--- config.mk ---
export PLATFORM = ihp-sg13g2
export DESIGN_NAME = sr_cmd_gen
export DESIGN_NICKNAME = d
export VERILOG_FILES = /design/src/rtl/sr_cmd_gen_pkg.sv /design/src/rtl/sr_cmd_gen_debounce.sv /design/src/rtl/sr_cmd_gen.sv
export SDC_FILE = /design/constraint.sdc
export NUM_CORES = 1
export LEC_CHECK = 0
export ABC_CLOCK_PERIOD_IN_PS = 1300
export BUFFER_PORTS_ARGS = -buffer_cell sg13g2_buf_2
export CAP_MARGIN = 20
export CORE_AREA = 17 17 80 83
export CTS_CLUSTER_SIZE = 7
export DETAILED_ROUTE_END_ITERATION = 16
export DIE_AREA = 0 0 97 100
export PLACE_DENSITY = 0.79
export SETUP_SLACK_MARGIN = 0.05
export SYNTH_ARGS = -nofsm -noshare
export SYNTH_HDL_FRONTEND = slang
export SYNTH_HIERARCHICAL = 1
export SYNTH_SLANG_ARGS = --single-unit
--- constraint.sdc ---
create_clock -name clk -period 1.3 [get_ports clk]
set_input_delay 0.195 -clock clk [delete_from_list [all_inputs] [get_ports clk]]
set_output_delay 0.195 -clock clk [all_outputs]
set_load 0.05 [all_outputs]
--- src/rtl/sr_cmd_gen_pkg.sv ---
// Shared types and widths for the sr_cmd_gen set/reset command front-end.
// SR_CMD_GEN_DEBOUNCE_EN selects the debounce filter inside sr_cmd_debounce.
package sr_cmd_pkg;

    localparam int unsigned CNT_W    = 8;
    localparam int unsigned DB_CNT_W = 8;
    localparam int unsigned GAP_W    = 4;

    typedef enum logic [1:0] {
        IDLE,
        SET_PULSE,
        CLR_PULSE,
        HOLDOFF
    } sr_cmd_state_t;

endpackage

--- src/rtl/sr_cmd_gen_debounce.sv ---
// One request line: 2-flop synchroniser, optional debounce filter, rising-edge detect.
// Filter present only when SR_CMD_GEN_DEBOUNCE_EN is defined.
module sr_cmd_debounce
    import sr_cmd_pkg::*;
#(
    parameter int unsigned DB_CYCLES = 4
) (
    input  logic clk,
    input  logic rst_n,
    input  logic req,
    output logic rise
);

    logic sync1_q, sync2_q;
    logic filt;
    logic prev_q;

`ifdef SR_CMD_GEN_DEBOUNCE_EN
    logic [DB_CNT_W-1:0] cnt_q, cnt_d;
    logic                filt_q, filt_d;

    // Counter saturates once accepted; any low sample drops the filter at once.
    always_comb begin
        cnt_d  = '0;
        filt_d = 1'b0;
        if (sync2_q) begin
            if (cnt_q >= DB_CNT_W'(DB_CYCLES - 1)) begin
                cnt_d  = cnt_q;
                filt_d = 1'b1;
            end else begin
                cnt_d = cnt_q + DB_CNT_W'(1);
            end
        end
    end

    always_ff @(posedge clk or negedge rst_n) begin
        if (!rst_n) begin
            cnt_q  <= '0;
            filt_q <= 1'b0;
        end else begin
            cnt_q  <= cnt_d;
            filt_q <= filt_d;
        end
    end

    assign filt = filt_q;
`else
    // DB_CYCLES has no effect without the filter.
    logic unused_db_cfg;
    assign unused_db_cfg = ^DB_CNT_W'(DB_CYCLES);
    assign filt          = sync2_q;
`endif

    always_ff @(posedge clk or negedge rst_n) begin
        if (!rst_n) begin
            sync1_q <= 1'b0;
            sync2_q <= 1'b0;
            prev_q  <= 1'b0;
        end else begin
            sync1_q <= req;
            sync2_q <= sync1_q;
            prev_q  <= filt;
        end
    end

    assign rise = filt & ~prev_q;

endmodule

--- src/rtl/sr_cmd_gen.sv ---
// Turns raw set/clear request levels into exclusive one-cycle s/r pulses for an SR flop.
// Debounce filtering is enabled by defining SR_CMD_GEN_DEBOUNCE_EN.
module sr_cmd_gen
    import sr_cmd_pkg::*;
#(
    parameter int unsigned DB_CYCLES  = 4,
    parameter int unsigned GAP_CYCLES = 2,
    parameter bit          PRIO_SET   = 1'b1
) (
    input  logic             clk,
    input  logic             rst_n,
    input  logic             set_req,
    input  logic             clr_req,
    output logic             s,
    output logic             r,
    output logic             busy,
    output logic             conflict,
    output logic [CNT_W-1:0] cmd_cnt
);

    logic set_rise, clr_rise;

    sr_cmd_debounce #(.DB_CYCLES(DB_CYCLES)) u_set_db (
        .clk   (clk),
        .rst_n (rst_n),
        .req   (set_req),
        .rise  (set_rise)
    );

    sr_cmd_debounce #(.DB_CYCLES(DB_CYCLES)) u_clr_db (
        .clk   (clk),
        .rst_n (rst_n),
        .req   (clr_req),
        .rise  (clr_rise)
    );

    sr_cmd_state_t    state_q, state_d;
    logic [GAP_W-1:0] gap_q, gap_d;
    logic             pend_set_q, pend_set_d;
    logic             pend_clr_q, pend_clr_d;
    logic             s_q, s_d, r_q, r_d;
    logic             busy_q, busy_d;
    logic             conf_q, conf_d;
    logic [CNT_W-1:0] cnt_q, cnt_d;
    logic             can_issue;
    logic             pick_set;

    always_comb begin
        state_d    = state_q;
        gap_d      = gap_q;
        pend_set_d = pend_set_q | set_rise;
        pend_clr_d = pend_clr_q | clr_rise;
        s_d        = 1'b0;
        r_d        = 1'b0;
        conf_d     = 1'b0;
        cnt_d      = cnt_q;
        can_issue  = 1'b0;
        pick_set   = 1'b0;

        // The last HOLDOFF cycle arbitrates like IDLE so a request captured
        // during the gap issues right as the gap ends (spacing 1+GAP_CYCLES).
        case (state_q)
            IDLE: can_issue = 1'b1;
            SET_PULSE, CLR_PULSE: begin
                if (GAP_CYCLES == 0) begin
                    state_d = IDLE;
                end else begin
                    state_d = HOLDOFF;
                    gap_d   = '0;
                end
            end
            HOLDOFF: begin
                if (gap_q == GAP_W'(GAP_CYCLES - 1)) begin
                    state_d   = IDLE;
                    can_issue = 1'b1;
                end else begin
                    gap_d = gap_q + GAP_W'(1);
                end
            end
            default: state_d = IDLE;
        endcase

        if (can_issue && (pend_set_d || pend_clr_d)) begin
            pick_set   = pend_set_d && (!pend_clr_d || PRIO_SET);
            conf_d     = pend_set_d && pend_clr_d;
            state_d    = pick_set ? SET_PULSE : CLR_PULSE;
            s_d        = pick_set;
            r_d        = !pick_set;
            cnt_d      = cnt_q + CNT_W'(1);
            pend_set_d = 1'b0;
            pend_clr_d = 1'b0;
        end

        busy_d = (state_d != IDLE);
    end

    always_ff @(posedge clk or negedge rst_n) begin
        if (!rst_n) begin
            state_q    <= IDLE;
            gap_q      <= '0;
            pend_set_q <= 1'b0;
            pend_clr_q <= 1'b0;
            s_q        <= 1'b0;
            r_q        <= 1'b0;
            busy_q     <= 1'b0;
            conf_q     <= 1'b0;
            cnt_q      <= '0;
        end else begin
            state_q    <= state_d;
            gap_q      <= gap_d;
            pend_set_q <= pend_set_d;
            pend_clr_q <= pend_clr_d;
            s_q        <= s_d;
            r_q        <= r_d;
            busy_q     <= busy_d;
            conf_q     <= conf_d;
            cnt_q      <= cnt_d;
        end
    end

    assign s        = s_q;
    assign r        = r_q;
    assign busy     = busy_q;
    assign conflict = conf_q;
    assign cmd_cnt  = cnt_q;

endmodule

==> summary.md, run 1 <==
| Metric | Value |
|---|---|
| Status | `completed` |
| Starting density of the core | `0.513` |
| Final Hold Fails | `0` |
| Chip height | `100 um` |
| Max clock buf depth | `2` |
| Die ar. | `just under 10,000 um^2` |
| Warnings, synthesis | `5` |
| Num CTS Buffers | `5` |
| PwrDens | `1100 nW/um^2` |
| Share of cells above drive strength 1 | `0.217` |
| Critical path buffers and inverters | `1` |
| Total Routed Length | `2.64 mm` |
| Register area | `1270 um^2` |
| Vias in the first global route | `between 700 and 800` |
| Register bit count reported by yosys | `26` |
| Final slew viol count | `0` |
| Fin crit share | `0.840` |
| Seq/Total Area, Yosys | `0.658` |
| Post-Syn Area | `1940 um^2` |
| First-pass GRT wire length | `4.46 mm` |
| H-tree lvl count | `2` |
| Crit-path cells | `nand2b_1 > nor4_2 > buf_1 > o21ai_1 > xnor2_1` |
| Worst setup SP type | `register` |
| Core ar. | `roughly 3800 um^2` |
| Commonest cells after routing, fill and taps aside | `dfrbpq_1 (26), buf_2 (20), o21ai_1 (14)` |
| Synth Instances | `between 90 and 100` |
| Worst endpoint data arrival time | `roughly 1200 ps` |
| Hold Path Stages | `1` |
| Post-route setup slack | `208 ps` |
| Critical path endpoint category | `register` |
| Postcts setup bufs | `0` |
| Critical Path Max Stage Delay | `250 ps` |
| RSZ-0062 raised after global routing | `no` |
| Port-buffer cells | `15` |
| Average size of a mapped cell | `20.6 um^2` |
| Worst Tran Pin Value | `211 ps` |
| Largest net degree at the start of global routing | `9` |
| Main synth FF type | `dfrbpq_1` |
| Critical path peak fanout | `8` |
| Critical Path RT | `1380 ps` |
| Diode count | `0` |
| Remaining Overflow, GRT | `0` |
| Pins over their fanout limit | `0` |
| Sum Neg Setup Slack | `0 ps` |
| Synth unique cells | `20` |
| Max FFs per register | `8` |
| Clk Latency, worst-skew pair | `190 ps` |
| Hold Crit Class | `in2reg` |
| I/O pin count | `16` |
| Finished Layout Cells | `120` |
| Layout area overhead | `11.1%` |
| Compound-gate portion of the synthesized area | `0.0703` |
| Wirelength per Cell | `22.0 um` |
| Pre-CTS setup slack | `222 ps` |
| Placed cells | `113` |
| Min Tclk post-route | `1090 ps` |
| DRT Pass-1 Iters | `4` |
| DIE WIDTH | `97 um` |
| Routability cong. | `0.459` |
| Fin nets | `124` |
| Number of fill cells in the layout | `between 200 and 250` |
| DR vias/cell | `around 5.7` |
| DRC violations left | `0` |
| Detailed router's first-iteration violation count | `33` |
| Clock Sinks | `26` |
| # setup viols final | `0` |
| Hold Buf Count CTS | `0` |
| Area taken by multi-input logic gates | `~610 um^2` |
| Multiplexer area fraction after synthesis | `0` |
| Mapped Nets | `98` |
| Crit path depth | `5` |
| R2R depth | `5` |
| Hpwl dp | `2.01 mm` |
| Leakage | `0.111 uW` |
| Clock-pin slew on the worst setup and hold paths | `~70 ps` |
| CTS Root Cell | `buf_2` |
| Commonest non-fill, non-tap cell in the layout | `dfrbpq_1` |
| Simple-gate share of the synthesized area | `0.172` |
| Global-route usage over all layers | `0.0444` |
| Crit path max-delay family | `simple AND/OR/NAND/NOR gates` |
| Tap cell count | `0` |
| CTS tree | `built` |
| Largest family of logic cells by synthesized area | `simple AND/OR/NAND/NOR gates` |
| Worst-path cell with the longest stage delay | `dfrbpq_1` |
| Crit Path Class | `reg2reg` |
| Site row count | `16` |
| Cts repair resizes | `0` |
| Initial antenna violation count | `0` |
| Max cap viols | `0` |
| Maximum vdd drop | `9.08 mV` |
| Xor/xnor share of the synthesized area | `0.0750` |
| Antenna viol nets, final | `0` |
| Highest Clock Rate | `approximately 0.9 GHz` |
| Worst Skew | `4.79 ps` |
| Via count | `687` |
| Worst rel slew slack | `0.916` |
==> layer usage <==
metal / vias to the layer above / global-route usage / wire length [um]
Metal5: - / 0 / 0
Metal3: 5 / 0.0680 / 1120
Metal1: 382 / - / -
Metal2: 300 / 0.117 / 1470
Metal4: 0 / 0 / 42
==> report_power, final <==
part	total (uW)	switching, uW	internal (uW)
logic	673	464	209
registers	1460	102	1350
clock network	233	151	81.9
==> kinds of logic (layout without fill, tap and decap cells) <==
| group | after synthesis | in the layout |
|---|---|---|
| simple gates | 36 | 36 |
| flops | 26 | 26 |
| compound gates | 15 | 15 |
| xor+xnor | 10 | 10 |
| buf+inv | 7 | 33 |
==> synthesized netlist by cell type (2+ instances only) <==
cell type	instances	share of area
dfrbpq_1	26	0.66
nor2b_2	2	0.013
nand2_1	9	0.034
nand3_1	2	0.0094
nor4_2	2	0.022
nor3_1	4	0.019
nor2_1	10	0.037
xor2_1	2	0.015
o21ai_1	14	0.066
inv_1	5	0.014
nor4_1	2	0.011
xnor2_1	8	0.060
==> worst paths after layout <==
| check | startpoint | to | slack (ps) |
|---|---|---|---|
| max in group asynchronous | rst_n | cmd_cnt[7] | 810 |
| hold reg to reg | u_set_db/sync1_q | u_set_db/filt | 200 |
| hold / removal | clr_req | u_clr_db/sync1_q | 80 |
| setup / recovery | gap_q[0] | cmd_cnt[2] | 210 |
| setup reg to reg | gap_q[0] | cmd_cnt[2] | 210 |
| min in group asynchronous | rst_n | u_set_db/sync1_q | 210 |
==> area by class of cell <==
type / count / share of cell area
flip-flops and latches: 26 / 0.592
multi-input cells: 61 / 0.285
repair buffers: 21 / 0.0835
clock buffers: 5 / 0.0211
inverters: 5 / 0.0127
clock inverters: 2 / 0.00506
==> through the flow <==
stage	total power, uW	cell area (um^2)	util	hold slack, ps
5_1_grt	2500	2150	0.570	29.2
4_1_cts	2380	2150	0.570	62.8
3_5_place_dp	2150	2090	0.555	184
2_1_floorplan	1970	1940	-	184
6_report	2360	2150	0.570	77.5
3_3_place_gp	2120	2090	0.555	184
Note: power is estimated with default switching activity, not from simulation.
==> run 2: changes to the inputs <==
--- a/config.mk
+++ b/config.mk
@@ -5,7 +5,7 @@
 export SDC_FILE = /design/constraint.sdc
 export NUM_CORES = 1
 export LEC_CHECK = 0
-export ABC_CLOCK_PERIOD_IN_PS = 1300
+export ABC_CLOCK_PERIOD_IN_PS = 1100
 export BUFFER_PORTS_ARGS = -buffer_cell sg13g2_buf_2
 export CAP_MARGIN = 20
 export CORE_AREA = 17 17 80 83
==> constraint.sdc (replaced) <==
create_clock -name clk -period 1.1 [get_ports clk]
set_input_delay 0.165 -clock clk [delete_from_list [all_inputs] [get_ports clk]]
set_output_delay 0.165 -clock clk [all_outputs]
set_load 0.05 [all_outputs]
==> run 2 against run 1 <==
Cell area is 2.7% higher. Clock skew rose by 2.4 ps. Final cell count rose by 3.3%. Power rose by 20%. Sequential cell count is the same. Die area is the same. Wire length grew 2.2%. Maximum frequency rose by 10%. Core utilization rose by 1.5 points. Clock power grew 21%. Critical path depth unchanged. Sequential share of layout area is 1.4 points lower.
==> summary.md, run 2 (synthesized netlist as in run 1, its figures left out) <==
| Metric | Value |
|---|---|
| Status | `completed` |
| DIE WIDTH | `roughly 97 um` |
| Switching Power | `862 uW` |
| Min Tclk post-route | `991 ps` |
| Commonest cells after routing, fill and taps aside | `dfrbpq_1 (24), buf_2 (21), o21ai_1 (14)` |
| CTS tree | `built` |
| Register-to-Register Setup Slack | `110 ps` |
| Final instance area | `approximately 2200 um^2` |
| Via count | `729` |
| Critical path peak fanout | `8` |
| Sw Ratio | `0.304` |
| Vias in the first global route | `775` |
| Max FFs per register | `8` |
| Worst rel slew slack | `0.910` |
| Die ar. | `9700 um^2` |
| Clock Sinks | `26` |
| Max clock buf depth | `2` |
| Metal2 usage | `0.117` |
| Chip height | `100 um` |
| Detailed router's first-iteration violation count | `61` |
| Total Routed Length | `about 2.7 mm` |
| Clock-pin slew on the worst setup and hold paths | `80 ps` |
| Metal3 GRT Util | `0.0691` |
| Sum Neg Setup Slack | `0 ps` |
| Utilization after layout | `0.585` |
| Antenna viol nets, final | `0` |
| Hold Crit Class | `in2reg` |
| DRT Pass-1 Iters | `4` |
| Clk Latency, worst-skew pair | `200 ps` |
| Highest Clock Rate | `1.01 GHz` |
| Placed cells | `114` |
| Pins over their fanout limit | `0` |
| Share of cells above drive strength 1 | `0.258` |
| Final Hold Fails | `0` |
| Placed instance area | `2100 um^2` |
| Site row count | `16` |
| Fin nets | `128` |
| Worst Skew | `7.15 ps` |
| Max cap viols | `0` |
| I/O pin count | `16` |
| Starting density of the core | `0.513` |
| Hpwl dp | `1.96 mm` |
| Critical path endpoint category | `register` |
| Worst setup SP type | `register` |
| Maximum vdd drop | `about 12 mV` |
| Routability cong. | `0.459` |
| Remaining Overflow, GRT | `0` |
| Port-buffer cells | `15` |
| Final slew viol count | `0` |
| Crit Path Class | `reg2reg` |
| Tap cell count | `0` |
| Layout area overhead | `14.1%` |
| Core ar. | `~3800 um^2` |
| Clock power frac | `0.099` |
| Commonest non-fill, non-tap cell in the layout | `dfrbpq_1` |
| Worst Tran Pin Value | `224 ps` |
| Worst endpoint data arrival time | `1080 ps` |
| DRC violations left | `0` |
| GRT Max-Usage Layer | `Metal2` |
| P_int | `1980 uW` |
| Fin crit share | `0.901` |
| First-pass GRT wire length | `4.56 mm` |
| Num CTS Buffers | `5` |
| Wirelength per Cell | `21.7 um` |
| Initial antenna violation count | `0` |
| DR vias/cell | `around 5.9` |
| Largest net degree at the start of global routing | `9` |
| Critical Path RT | `1190 ps` |
| H-tree lvl count | `2` |
| # setup viols final | `0` |
| Gate power share | `0.294` |
| Leakage | `between 0.1 and 0.15 uW` |
| Number of fill cells in the layout | `212` |
| Metal4 track demand over resource | `0` |
| Diode count | `0` |
| Finished Layout Cells | `between 100 and 150` |
| RSZ-0062 raised after global routing | `no` |
| Sequential power share | `0.607` |
| PwrDens | `1290 nW/um^2` |
| CTS Root Cell | `buf_2` |
| Global-route usage over all layers | `0.0448` |
run 2: worst max-delay path, cell delays in order (launching register included):
cell and delay, ps:
dfrbpq_1 220, nand2_2 100, nor4_2 180, buf_4 180, o21ai_1 90, xnor2_1 100
run 2: repair_timing:
item,in CTS,in global routing
setup buffers,0,3
resized for setup,0,6
endpoints found under the setup margin,0,8
hold buffers,0,0
run 2: area by class of cell:
cell class | count | area [um^2] | share of cell area
inverter | 5 | 27.2 | 0.0123
clock buffer | 5 | 45.4 | 0.0205
clock inverter | 2 | 10.9 | 0.00493
sequential | 26 | 1280 | 0.578
timing repair buffer | 25 | 218 | 0.0986
multi-input combinational | 61 | 630 | 0.285
run 2: power groups by stage:
stage	Combinational, uW	Sequential [uW]	Clock [uW]
after floorplan	350	1970	0
after detailed placement	795	1750	0
after CTS	805	1720	293
final	834	1720	282
after global placement	785	1740	0
after global routing	918	1740	328
run 2: layer usage:
metal,vias up,part of all wire,routed length [um]
Metal1,391,-,-
Metal3,20,0.41,1100
Metal4,0,0.043,116
Metal5,-,0,0
Metal2,318,0.55,1480
run 2: stage by stage:
stage          power [uW]  setup WS [ps]  hold slack, ps
3_3_place_gp         2520            118             184
3_5_place_dp         2540           82.7             184
4_1_cts              2820           63.8            32.0
6_report             2840            109            46.6
2_1_floorplan        2320           77.9             184
5_1_grt              2980           39.5            8.37
run 2: path summary, 6_finish.rpt:
check	startpoint	endpoint	depth (start not counted)
setup reg to reg	state_q[0]	cmd_cnt[6]	5
hold reg to reg	u_clr_db/sync1_q	u_clr_db/filt	0
min in group asynchronous	rst_n	state_q[0]	1
setup / recovery	state_q[0]	cmd_cnt[6]	5
hold / removal	set_req	u_set_db/sync1_q	1
max in group asynchronous	rst_n	gap_q[2]	2
==> run 3: changes to the inputs <==
--- a/config.mk
+++ b/config.mk
@@ -5,14 +5,15 @@
 export SDC_FILE = /design/constraint.sdc
 export NUM_CORES = 1
 export LEC_CHECK = 0
-export ABC_CLOCK_PERIOD_IN_PS = 1100
+export ABC_AREA = 1
+export ABC_CLOCK_PERIOD_IN_PS = 900
 export BUFFER_PORTS_ARGS = -buffer_cell sg13g2_buf_2
 export CAP_MARGIN = 20
-export CORE_AREA = 17 17 80 83
+export CORE_MARGIN = 17
+export CORE_UTILIZATION = 49
 export CTS_CLUSTER_SIZE = 7
 export DETAILED_ROUTE_END_ITERATION = 16
-export DIE_AREA = 0 0 97 100
-export PLACE_DENSITY = 0.79
+export PLACE_DENSITY = 0.81
 export SETUP_SLACK_MARGIN = 0.05
 export SYNTH_ARGS = -nofsm -noshare
 export SYNTH_HDL_FRONTEND = slang
==> constraint.sdc (replaced) <==
create_clock -name clk -period 0.9 [get_ports clk]
set_input_delay 0.135 -clock clk [delete_from_list [all_inputs] [get_ports clk]]
set_output_delay 0.135 -clock clk [all_outputs]
set_load 0.05 [all_outputs]
==> run 3 against run 2 <==
The run now ends with setup timing unresolved. Core utilization up 9.4 points. Sequential power up 20%. Area after synthesis down 2.0%. Clock-buffer cell count up 1. First-iteration DRC count down 6.6%. Via count up 9.5%. Clock skew up 1.6 ps. Wire length up 13%. Worst setup slack worse by 170 ps. Critical path depth up 2.
==> summary.md, run 3 <==
| Metric | Value |
|---|---|
| GRT Max-Usage Layer | `Metal2` |
| Commonest non-fill, non-tap cell in the layout | `buf_2` |
| Detailed router's first-iteration violation count | `between 50 and 60` |
| Worst setup SP type | `register` |
| Critical path peak fanout | `7` |
| PwrDens | `1600 nW/um^2` |
| Site row count | `15` |
| Clock power frac | `0.094` |
| Pins over their fanout limit | `0` |
| Reg2reg start | `state_q[1]` |
| Critical path endpoint category | `register` |
| Most common cell in the netlist | `dfrbpq_1` |
| Synth unique cells | `19` |
| I/O pin count | `16` |
| Starting density of the core | `0.541` |
| Global-route usage over all layers | `0.0455` |
| Largest net degree at the start of global routing | `9` |
| Num CTS Buffers | `5` |
| DRT Pass-1 Iters | `4` |
| H-tree lvl count | `2` |
| Hold EP | `u_clr_db/sync1_q` |
| Clock Sinks | `26` |
| Final Hold Fails | `0` |
| Post-route setup slack | `-58.4 ps` |
| Crit Path Class | `reg2reg` |
| Hpwl dp | `between 2 and 2.5 mm` |
| Max FFs per register | `8` |
| Final slew viol count | `0` |
| Die ar. | `9260 um^2` |
| Worst rel slew slack | `0.934` |
| Fin nets | `147` |
| Metal2 usage | `0.127` |
| Min Tclk post-route | `between 900 and 1000 ps` |
| Chip height | `96.2 um` |
| Clk Latency, worst-skew pair | `200 ps` |
| Hold Path Stages | `1` |
| Worst endpoint data arrival time | `1040 ps` |
| Layout area overhead | `25.7%` |
| Failing checks | `setup timing` |
| Register-to-Register Setup Slack | `-60 ps` |
| Metal3 GRT Util | `0.0633` |
| Main synth FF type | `dfrbpq_1` |
| Initial antenna violation count | `0` |
| Synth area leaders | `dfrbpq_1 (67%), nor2_2 (4.0%), a21oi_1 (3.8%), inv_1 (3.4%), nor2_1 (3.4%)` |
| Tap cell count | `0` |
| Routability cong. | `around 0.47` |
| Worst Skew | `8.79 ps` |
| Antenna viol nets, final | `0` |
| Synth area leader | `dfrbpq_1` |
| Seq/Total Area, Yosys | `0.671` |
| Gate power share | `0.362` |
| Maximum vdd drop | `9.22 mV` |
| Mapped Nets | `101` |
| # setup viols final | `19` |
| Top cells by count, synth | `dfrbpq_1 (26), inv_1 (12), nor2_1 (9)` |
| Diode count | `0` |
| Wirelength per Cell | `21.1 um` |
| Metal4 track demand over resource | `0` |
| Worst r2r dst | `cmd_cnt[1]` |
| Clock-pin slew on the worst setup and hold paths | `70 ps` |
| RSZ-0062 raised after global routing | `yes` |
| Warnings, synthesis | `5` |
| DRC violations left | `0` |
| Vias in the first global route | `743` |
| Commonest cells after routing, fill and taps aside | `buf_2 (23), dfrbpq_1 (21), buf_1 (20)` |
| Leakage | `~0.085 uW` |
| Average size of a mapped cell | `19.6 um^2` |
| Final hold slack | `25.2 ps` |
| P_int | `2600 uW` |
| DIE WIDTH | `96.2 um` |
| Highest Clock Rate | `1.04 GHz` |
| Utilization after layout | `0.680` |
| Post-Syn Area | `roughly 1900 um^2` |
| Via count | `approximately 800` |
| Remaining Overflow, GRT | `0` |
| Port-buffer cells | `15` |
| First-pass GRT wire length | `4.53 mm` |
| Sw Ratio | `0.320` |
| Critical Path RT | `980 ps` |
| Synth Instances | `97` |
| Hold Path Origin | `clr_req` |
| Max clock buf depth | `2` |
| Status | `finished with violations` |
| Total Routed Length | `3.04 mm` |
| Switching Power | `1220 uW` |
| Worst Tran Pin Value | `166 ps` |
| Share of cells above drive strength 1 | `0.451` |
| DR vias/cell | `between 5 and 6` |
| R2R depth | `7` |
| Post-synth top area share | `0.671` |
| Fin crit share | `1.06` |
| Max cap viols | `0` |
| CTS tree | `built` |
| CTS Root Cell | `buf_2` |
| Core ar. | `3510 um^2` |
| Register bit count reported by yosys | `26` |
| Sequential power share | `0.543` |
| Hold Crit Class | `in2reg` |
## run 3: changes by cell type after synthesis, sizes merged
cell,delta
nand2,+3
o21ai,-11
or2,+1
nor2,+5
nand3,+1
nand4,+1
buf,-2
xnor2,-5
nor3,-2
nor4,-4
a21oi,+8
nor2b,-2
xor2,-1
inv,+11
## run 3: worst max path at each step
stage               startpoint         end  slack [ps]  cells after the start
floorplan           cmd_cnt[1]  cmd_cnt[7]         -40                      7
global placement      gap_q[1]  cmd_cnt[5]          10                      8
detailed placement    gap_q[1]  cmd_cnt[6]         -40                      7
CTS                   gap_q[1]  cmd_cnt[1]         -50                      8
global route        state_q[0]  cmd_cnt[7]        -160                      7
finish              state_q[1]  cmd_cnt[1]         -60                      7
## run 3: power by group through the flow
| stage | Clock (uW) | Sequential (uW) | Combinational (uW) |
|---|---|---|---|
| floorplan | 0 | 2360 | 449 |
| global placement | 0 | 2080 | 1000 |
| detailed placement | 0 | 2100 | 1030 |
| CTS | 370 | 2070 | 1140 |
| global route | 413 | 2090 | 1490 |
| finish | 360 | 2070 | 1380 |
## run 3: cell families after synthesis
kind of cell / count (synthesis) / share of synthesized area
flops: 26 / 0.671
xor+xnor: 4 / 0.0306
compound gates: 12 / 0.0602
buf+inv: 16 / 0.0535
simple gates: 39 / 0.185
## run 3: routing by layer
metal / up-vias / part of all wire / wire (um)
Metal5: - / 0 / 0
Metal1: 413 / - / -
Metal2: 358 / 0.56 / 1710
Metal4: 0 / 0.046 / 139
Metal3: 27 / 0.39 / 1190
## run 3: worst max-delay path: stages (launching register included)
cell and delay, ps:
dfrbpq_1 210, nand2_2 80, nor2_2 80, nand2_2 70
a21oi_2 160, buf_1 120, nand2_2 50, xnor2_1 90
## run 3: final cells by class
| cell class | instances | area (um^2) |
|---|---|---|
| multi-input cells | 55 | 595 |
| clock inverters | 2 | 10.9 |
| flip-flops and latches | 26 | 1280 |
| repair buffers | 39 | 341 |
| clock buffers | 6 | 52.6 |
| inverters | 16 | 103 |
| fillers | 168 | 1120 |
## run 3: timing repair
| item | 4_1_cts | 5_1_grt |
|---|---|---|
| pin swaps | 5 | 8 |
| hold buffers | 0 | 1 |
| setup endpoints to repair | 13 | 19 |
| gates resized for setup | 6 | 16 |
| setup buffers | 8 | 7 |
| hold endpoints to repair | 0 | 1 |
## run 3: through the flow
stage | TNS [ps] | cell area (um^2) | worst slack [ps] | power (uW) | std cells
after global placement | 0 | 2100 | 11.0 | 3090 | 120
after floorplan | -79.2 | 1900 | -40.6 | 2810 | 97
after global routing | -2170 | 2390 | -164 | 3990 | 144
after detailed placement | -113 | 2100 | -40.6 | 3130 | 120
final | -663 | 2390 | -58.4 | 3820 | 144
after CTS | -241 | 2240 | -54.4 | 3580 | 136
